==> config.mk <==
export PLATFORM = asap7
export DESIGN_NAME = read_ptr_block
export DESIGN_NICKNAME = d
export VERILOG_FILES = /design/src/rtl/read_ptr_block.sv
export SDC_FILE = /design/constraint.sdc
export NUM_CORES = 1
export LEC_CHECK = 0
export BUFFER_PORTS_ARGS = -buffer_cell BUFx2_ASAP7_75t_R
export CAP_MARGIN = 20
export CORE_AREA = 2 2 6.1 6.3
export CORNER = WC
export CTS_CLUSTER_DIAMETER = 20
export CTS_CLUSTER_SIZE = 14
export DETAILED_ROUTE_END_ITERATION = 8
export DIE_AREA = 0 0 8.1 8.3
export PLACE_DENSITY = 0.79
export RECOVER_POWER = 25
export SLEW_MARGIN = 20
export SYNTH_ARGS = -nofsm -noshare
export SYNTH_HDL_FRONTEND = slang
export SYNTH_SLANG_ARGS = --single-unit
==> constraint.sdc <==
# times in ps, capacitances in fF
create_clock -name r_clk -period 460 [get_ports r_clk]
set_input_delay 138 -clock r_clk [delete_from_list [all_inputs] [get_ports r_clk]]
set_output_delay 138 -clock r_clk [all_outputs]
set_load 5 [all_outputs]
==> src/rtl/read_ptr_block.sv <==
// Read-domain pointer and empty-flag generator for an asynchronous FIFO.
// Keeps a binary read pointer for RAM addressing and a Gray copy for the write-side synchronizer.
module read_ptr_block #(
  parameter int unsigned PTR_W = 4
) (
  input  logic             r_clk,
  input  logic             rrst,
  input  logic             r_en,
  input  logic [PTR_W-1:0] g_wptr_sync,
  output logic [PTR_W-1:0] g_rptr,
  output logic [PTR_W-1:0] b_rptr,
  output logic             empty
);

  logic [PTR_W-1:0] b_rptr_q, b_rptr_d;
  logic [PTR_W-1:0] g_rptr_q, g_rptr_d;
  logic             empty_q, empty_d;
  logic             rd_ok;

  always_comb begin
    rd_ok    = r_en & ~empty_q;
    b_rptr_d = b_rptr_q + {{(PTR_W-1){1'b0}}, rd_ok};
    g_rptr_d = b_rptr_d ^ (b_rptr_d >> 1);
    // Full-width compare: a differing wrap bit means full, not empty.
    empty_d  = (g_rptr_d == g_wptr_sync);
  end

  always_ff @(posedge r_clk or posedge rrst) begin
    if (rrst) begin
      b_rptr_q <= '0;
      g_rptr_q <= '0;
      empty_q  <= 1'b1;
    end else begin
      b_rptr_q <= b_rptr_d;
      g_rptr_q <= g_rptr_d;
      empty_q  <= empty_d;
    end
  end

  assign b_rptr = b_rptr_q;
  assign g_rptr = g_rptr_q;
  assign empty  = empty_q;

endmodule

==> out/metrics.cfg, run 1 <==
[global_routing]
grt_usage_pct = 2.62
gr-total-overflow = 0
grt_max_degree = 9
grt_first_pass_wirelength_um = 220
grt_pass1_vias = 527

[yosys]
synthCells = 57
synthFlopType = DFFASRHQNx1
synthArstFlopShare_pct = 100
synth_cell_type_count = 24
syn_avg_cell_area_um2 = 0.136
yosys_warnings = 1
synth-seq-cells = 8
seq_area_frac_synth_pct = 39.2
synthesis.area_um2 = 7.74

[finish]
num-fill-cells = 103
register_area_um2 = 3.03
drive_gt1_share_pct = 46.3
final_cells = 110
antenna_cells = 0
area_delta_synth_final_pct = 30.1
nets = 89
final_common_cell = BUFx2
final_cell_mix = BUFx2 (18), INVx1 (8), DFFASRHQNx1 (8), TIEHIx1 (8), XNOR2x2 (6)
multi_input_area_um2 = 4.04

[die]
start_util_pct = 47.8
core_um2 = 16.2
fp.dieH_um = 8.30
dieArea_um2 = 67.2
row_count = 15
die_x_um = 8.10
io_pins = 16

[route]
drt-total-wl_um = 128
avgViaCountPerCell = 4.84
dr.pass1.iters = 2
drc = 0
wire_per_inst_um = 1.16
drt_iter0_drc = 1
vias = 532
ant_nets = 0

[critical_path]
r2r_setup_slack_ps = 103
worstPathMaxFanout = 7
required_ps = 322
crit_path_end_kind = output port
crit_chain = INVx2 -> BUFx2
cp-start-kind = register
slowest_stage = DFFASRHQNx1
cp_top_family = flip-flops
cp_num_buf_inv = 2
critPathKind = reg2out
crit_arrival_ps = 285
slowest_delay_ps = 132

[worst_hold_path]
min_path_type = in2async

[cts]
root_buffer = BUFx2
clkSlewWorstSetupHoldPaths_ps = 21
insertion_delay_ps = 54
cts_hold_buffers = 0
cts.sinks = 8
clock_path_buffers = 2
ctsResizeCount = 0
post-cts-setup-buffers = 0
numCtsBuffers = 3
cts_tree = built
htree_levels = 1

[sta]
tightest_slew_ps = 110
fmax_mhz = 2360
min_period_over_period_pct = 92.0
finClkSkew_ps = 3.01
period_needed_ps = 423
report.final.slew_viol_count = 0
hold_viol = 0
rsz0062_at_grt = false
setup_viol = 0
fin_setup_tns_ps = 0
slew-limit-headroom_pct = 65.6

[pwr]
power_density_nw_per_um2 = 12800
peakVddDrop_v = 0.00247
cellLeakagePower_nw = 84.4

[place]
dp_cells = 107
finalWeightedCongestion = 0.506
hpwl_um = 115
io_buffers = 15

[run_status]
outcome = completed

[job]
drv_cap = 0

-- layout make-up --
class,instances,share of cell area [%]
sequential,8,30.1
inverter,10,4.63
clock buffer,3,2.17
tie,8,3.47
tap,30,8.68
multi-input combinational,36,40.1
timing repair buffer,15,10.9
-- cells by family after synthesis --
| group | Yosys count | synth area share, % |
|---|---|---|
| AND/OR/NAND/NOR | 20 | 23.5 |
| AO/OA/AOI/OAI | 9 | 14.1 |
| other | 1 | 0.565 |
| buffers and inverters | 12 | 8.10 |
| flip-flops | 8 | 39.2 |
| XOR/XNOR | 7 | 14.5 |
-- worst paths after layout --
| check | cells after the start | from | end |
|---|---|---|---|
| max | 2 | b_rptr[3] | b_rptr[3] |
| min | 2 | rrst | g_rptr[1] |
| max reg2reg | 5 | b_rptr[0] | empty |
| min reg2reg | 2 | empty | b_rptr[1] |
| max in group asynchronous | 2 | rrst | empty |
| min in group r_clk | 2 | empty | b_rptr[1] |
-- sequential cells by signal (all words and copies together), names as in the netlist --
name,cells
g_rptr,3
empty,1
b_rptr,4
-- power by group --
part / switching (mW) / internal, mW / total [mW]
clock: 0.00475 / 0.00516 / 0.00991
combinational: 0.0421 / 0.0389 / 0.0811
sequential: 0.00855 / 0.0292 / 0.0378
total: 0.0554 / 0.0733 / 0.129
-- cell usage after synthesis, drive strengths merged (2+ instances only) --
library cell	number	share of area, %
XNOR2	6	12
DFFASRHQN	8	39
NOR2	2	2.3
NAND2	3	3.4
AO21	2	2.3
OAI21	3	4.5
OR3	4	4.7
AND2	3	3.4
INV	10	6.0
OR2	2	2.3
AND3	4	4.7
BUF	2	2.1
-- metal layers --
| layer | track usage, % | part of all wire (%) | wire (µm) | vias up |
|---|---|---|---|---|
| M2 | 4.96 | 38 | 48 | 273 |
| M6 | 0 | 0 | 0 | 0 |
| M5 | 3.05 | 11 | 14 | 0 |
| M3 | 4.32 | 40 | 51 | 29 |
| M1 | - | - | - | 220 |
| M4 | 0.840 | 11 | 14 | 10 |
| M7 | 0 | 0 | 0 | - |
-- stage by stage --
| stage | hold slack (ps) | area [µm²] | util [%] | power [mW] | setup WS [ps] |
|---|---|---|---|---|---|
| after global routing | 106 | 10.1 | 62.3 | 0.134 | 24.9 |
| after global placement | 141 | 9.86 | 60.9 | 0.119 | 67.6 |
| after detailed placement | 142 | 9.86 | 60.9 | 0.120 | 65.6 |
| after CTS | 104 | 10.1 | 62.3 | 0.130 | 34.6 |
| final | 103 | 10.1 | 62.3 | 0.129 | 36.8 |
| after floorplan | 130 | 8.05 | - | 0.106 | 102 |
-- worst reg2reg max path, stage delays in order (launching register included) --
cell	delay, ps
DFFASRHQNx1	115
OR2x2	53
OR3x2	67
AOI21x1	23
OR3x1	28
AND3x2	40
(Power assumes the default switching activity.)
==> run 2, diff against run 1 <==
Settings changed: ABC_CLOCK_PERIOD_IN_PS from default to 460, CTS_BUF_LIST from default to BUFx4_ASAP7_75t_R BUFx8_ASAP7_75t_R.
==> run 2 against run 1 <==
  * Via count down 0.56%
  * Global-route usage shrank 0.063 points
  * Hold slack worse by 8.8 ps
  * Wire length unchanged
  * Register-to-register slack is essentially flat
  * Cell area up 0.87%
  * First-iteration DRC count unchanged
  * Combinational power about the same
  * Cell count stayed put
  * Clock-buffer cell count is the same
  * Clock skew down 1.4 ps
  * Highest routed layer unchanged
==> out/metrics.cfg, run 2 (synthesis gave the netlist of run 1 again) <==
[die]
row_count = 15
fp.dieH_um = 8.30
core_um2 = 16.2
io_pins = 16
die_x_um = 8.10
start_util_pct = 47.8
dieArea_um2 = 67.2

[pwr]
power_density_nw_per_um2 = 13000
cellLeakagePower_nw = 86.5
peakVddDrop_v = 0.00271

[route]
dr.pass1.iters = 2
avgViaCountPerCell = 4.81
vias = 529
ant_nets = 0
dr_wl_m3_um = 53
dr_wl_m4_um = 13
drt_iter0_drc = 1
wl_m2_um = 49
wire_per_inst_um = 1.16
drc = 0
drt-total-wl_um = 128

[cts]
numCtsBuffers = 3
clkSlewWorstSetupHoldPaths_ps = 18
post-cts-setup-buffers = 0
clock_path_buffers = 2
ctsResizeCount = 0
htree_levels = 1
cts.sinks = 8
cts_hold_buffers = 0
root_buffer = BUFx4
cts_tree = built
insertion_delay_ps = 64

[global_routing]
grt_usage_pct = 2.56
grt_max_degree = 9
gr-total-overflow = 0
grt_pass1_vias = 523
grt_first_pass_wirelength_um = 218

[critical_path]
reg2reg_to = empty
critPathKind = reg2out
worstPathMaxFanout = 7
crit_arrival_ps = 295
r2r_setup_slack_ps = 104
r2r_cells = 5
cp-start-kind = register
crit_path_end_kind = output port
timing.rr.start = b_rptr[0]
required_ps = 322

[place]
place_ws_ps = 65.6
io_buffers = 15
dp_cells = 107
hpwl_um = 115
finalWeightedCongestion = 0.506

[finish]
final_cells = 110
antenna_cells = 0
num-fill-cells = 104
final_core_util_pct = 62.8
nets = 89
largest_reg_flops = 4
drive_gt1_share_pct = 46.3
final_cell_mix = BUFx2 (15), INVx1 (8), DFFASRHQNx1 (8), TIEHIx1 (8), XNOR2x2 (6)
area_delta_synth_final_pct = 31.3
final_common_cell = BUFx2

[sta]
min_period_over_period_pct = 94.2
setup_viol = 0
slew-limit-headroom_pct = 65.6
fmax_mhz = 2310
report.final.slew_viol_count = 0
finClkSkew_ps = 1.56
rsz0062_at_grt = false
fin_setup_tns_ps = 0
tightest_slew_ps = 110
period_needed_ps = 433
setup_ws_ps = 26.8
hold_ws_ps = 93.9
hold_viol = 0

[job]
drv_cap = 0

[worst_hold_path]
min_path_type = in2async

[run_status]
outcome = completed

[run 2: cell types whose count changed in the layout (fill, tap and decap cells not counted)]
cell   previous run  this run
BUFx4             0         3
BUFx2            18        15
[run 2: worst max path at each step]
stage | start | endpoint | cells after the start
after floorplan | r_en | empty | 5
after detailed placement | r_en | empty | 6
after global placement | r_en | empty | 6
after global routing | b_rptr[3] | b_rptr[3] | 2
final | b_rptr[3] | b_rptr[3] | 2
after CTS | b_rptr[3] | b_rptr[3] | 2
[run 2: cell type report]
class | count | area, µm² | share of cell area, %
Tap cell | 30 | 0.875 | 8.61
Clock buffer | 3 | 0.306 | 3.01
Inverter | 10 | 0.467 | 4.59
Tie cell | 8 | 0.350 | 3.44
Sequential cell | 8 | 3.03 | 29.8
Multi-Input combinational cell | 36 | 4.04 | 39.7
Timing Repair Buffer | 15 | 1.09 | 10.8
[run 2: stage by stage]
stage                     instance area, µm²  total power, mW
after detailed placement                9.86            0.120
after global placement                  9.86            0.119
final                                   10.2            0.133
after global routing                    10.2            0.138
after floorplan                         8.05            0.106
after CTS                               10.2            0.134
[run 2: power by group]
| group | switching [mW] | internal (mW) |
|---|---|---|
| Combinational | 0.0420 | 0.0389 |
| Sequential | 0.00860 | 0.0292 |
| Clock | 0.00465 | 0.00910 |
| Total | 0.0553 | 0.0772 |
[run 2: worst max-delay path, stage by stage (launching register included)]
cell	delay, ps
DFFASRHQNx1	131
INVx2	44
BUFx2	54
[run 2: metal layers]
layer,up-vias,part of all wire (%),global-route usage [%]
M7,-,0,0
M6,0,0,0
M5,0,9.4,2.68
M4,8,10,0.840
M3,27,41,4.32
M2,274,38,4.96
M1,220,-,-
==> run 3, diff against run 2 <==
--- a/constraint.sdc
+++ b/constraint.sdc
@@ -4,2 +4,2 @@
 set_output_delay 138 -clock r_clk [all_outputs]
-set_load 5 [all_outputs]
+set_load 10 [all_outputs]
==> run 3 against run 2 <==
  * Wire length is 2.3% lower
  * Die area stayed put
  * Global-route usage is 0.053 points lower
  * Clock-buffer cell count stayed put
  * Sequential share of layout area is 0.21 points lower
==> out/metrics.cfg, run 3 (synthesis gave the netlist of run 1 again) <==
[global_routing]
gr-total-overflow = 0
grt_pass1_vias = 547
grt_max_degree = 9
grt_usage_pct = 2.51
grt_first_pass_wirelength_um = 214

[route]
dr.pass1.iters = 4
avgViaCountPerCell = 4.72
drt_iter0_drc = 6
ant_nets = 0
vias = 524
drc = 0
drt-total-wl_um = 125
wire_per_inst_um = 1.13

[finish]
area_delta_synth_final_pct = 32.2
register_area_um2 = 3.03
final_cell_mix = BUFx2 (16), INVx1 (8), DFFASRHQNx1 (8), TIEHIx1 (8), XNOR2x2 (6)
multi_input_area_um2 = 4.04
nets = 90
final_cells = 111
final_common_cell = BUFx2
num-fill-cells = 108
antenna_cells = 0
drive_gt1_share_pct = 46.9
largest_reg_flops = 4

[place]
place_ws_ps = 64.3
finalWeightedCongestion = 0.511
dp_cells = 108
hpwl_um = 114
io_buffers = 15

[die]
start_util_pct = 47.8
row_count = 15
core_um2 = 16.2
die_x_um = 8.10
fp.dieH_um = 8.30
dieArea_um2 = 67.2
io_pins = 16

[sta]
slew-limit-headroom_pct = 68.5
period_needed_ps = 423
hold_ws_ps = 94.5
min_period_over_period_pct = 91.9
tightest_slew_ps = 101
fin_setup_tns_ps = 0
rsz0062_at_grt = false
fmax_mhz = 2360
finClkSkew_ps = 1.51
hold_viol = 0
setup_viol = 0
setup_ws_ps = 37.0
report.final.slew_viol_count = 0

[run_status]
outcome = completed

[critical_path]
crit_chain = INVx2 -> BUFx2
slowest_stage = DFFASRHQNx1
cp_num_buf_inv = 2
cp_top_family = flip-flops
worstPathMaxFanout = 6
slowest_delay_ps = 113
critPathKind = reg2out
cp-start-kind = register
crit_arrival_ps = 285
crit_path_end_kind = output port
required_ps = 322

[cts]
root_buffer = BUFx4
post-cts-setup-buffers = 0
cts_tree = built
numCtsBuffers = 3
ctsResizeCount = 0
clock_path_buffers = 2
htree_levels = 1
cts_hold_buffers = 0
insertion_delay_ps = 65
cts.sinks = 8
clkSlewWorstSetupHoldPaths_ps = 18

[pwr]
power_density_nw_per_um2 = 14800
cellLeakagePower_nw = 87.4
peakVddDrop_v = 0.00364

[job]
drv_cap = 0

[worst_hold_path]
min_path_type = in2async

[run 3: metrics by stage]
stage / power [mW] / instance area (µm²) / utilization, %
after detailed placement: 0.139 / 9.93 / 61.4
after global placement: 0.139 / 9.93 / 61.4
after CTS: 0.153 / 10.2 / 63.2
after global routing: 0.158 / 10.2 / 63.2
final: 0.152 / 10.2 / 63.2
after floorplan: 0.125 / 8.05 / -
[run 3: worst paths after layout]
path / startpoint / endpoint / depth (start not counted) / slack (ps)
hold reg to reg: b_rptr[3] / b_rptr[3] / 2 / 135
max in group asynchronous: rrst / empty / 2 / 308
setup / recovery: b_rptr[0] / b_rptr[0] / 2 / 37
hold / removal: rrst / g_rptr[1] / 2 / 94
setup reg to reg: b_rptr[0] / empty / 5 / 107
min in group r_clk: r_en / b_rptr[1] / 3 / 132
[run 3: power breakdown]
part / total (mW) / switching, mW / internal (mW)
sequential: 0.0359 / 0.00669 / 0.0292
clock: 0.0138 / 0.00465 / 0.00910
combinational: 0.102 / 0.0624 / 0.0398
[run 3: final cells by class]
type | count | area share (%)
clock buffers | 3 | 2.99
inverters | 10 | 4.56
multi-input cells | 36 | 39.5
flip-flops and latches | 8 | 29.6
well taps | 30 | 8.55
tie cells | 8 | 3.42
repair buffers | 16 | 11.4
[run 3: per-layer routing]
metal  track usage (%)  routed length (µm)  up-vias
M6                   0                   0        0
M1                   -                   -      222
M2                4.43                  45      266
M5                2.55                  13        0
M7                   0                   0        -
M4                1.26                  16        9
M3                4.32                  50       27
[run 3: worst reg2reg max path, stage delays in order (launching register included)]
cell and delay, ps:
DFFASRHQNx1 113, OR2x2 53, OR3x2 67, AOI21x1 23, OR3x1 28, AND3x2 40
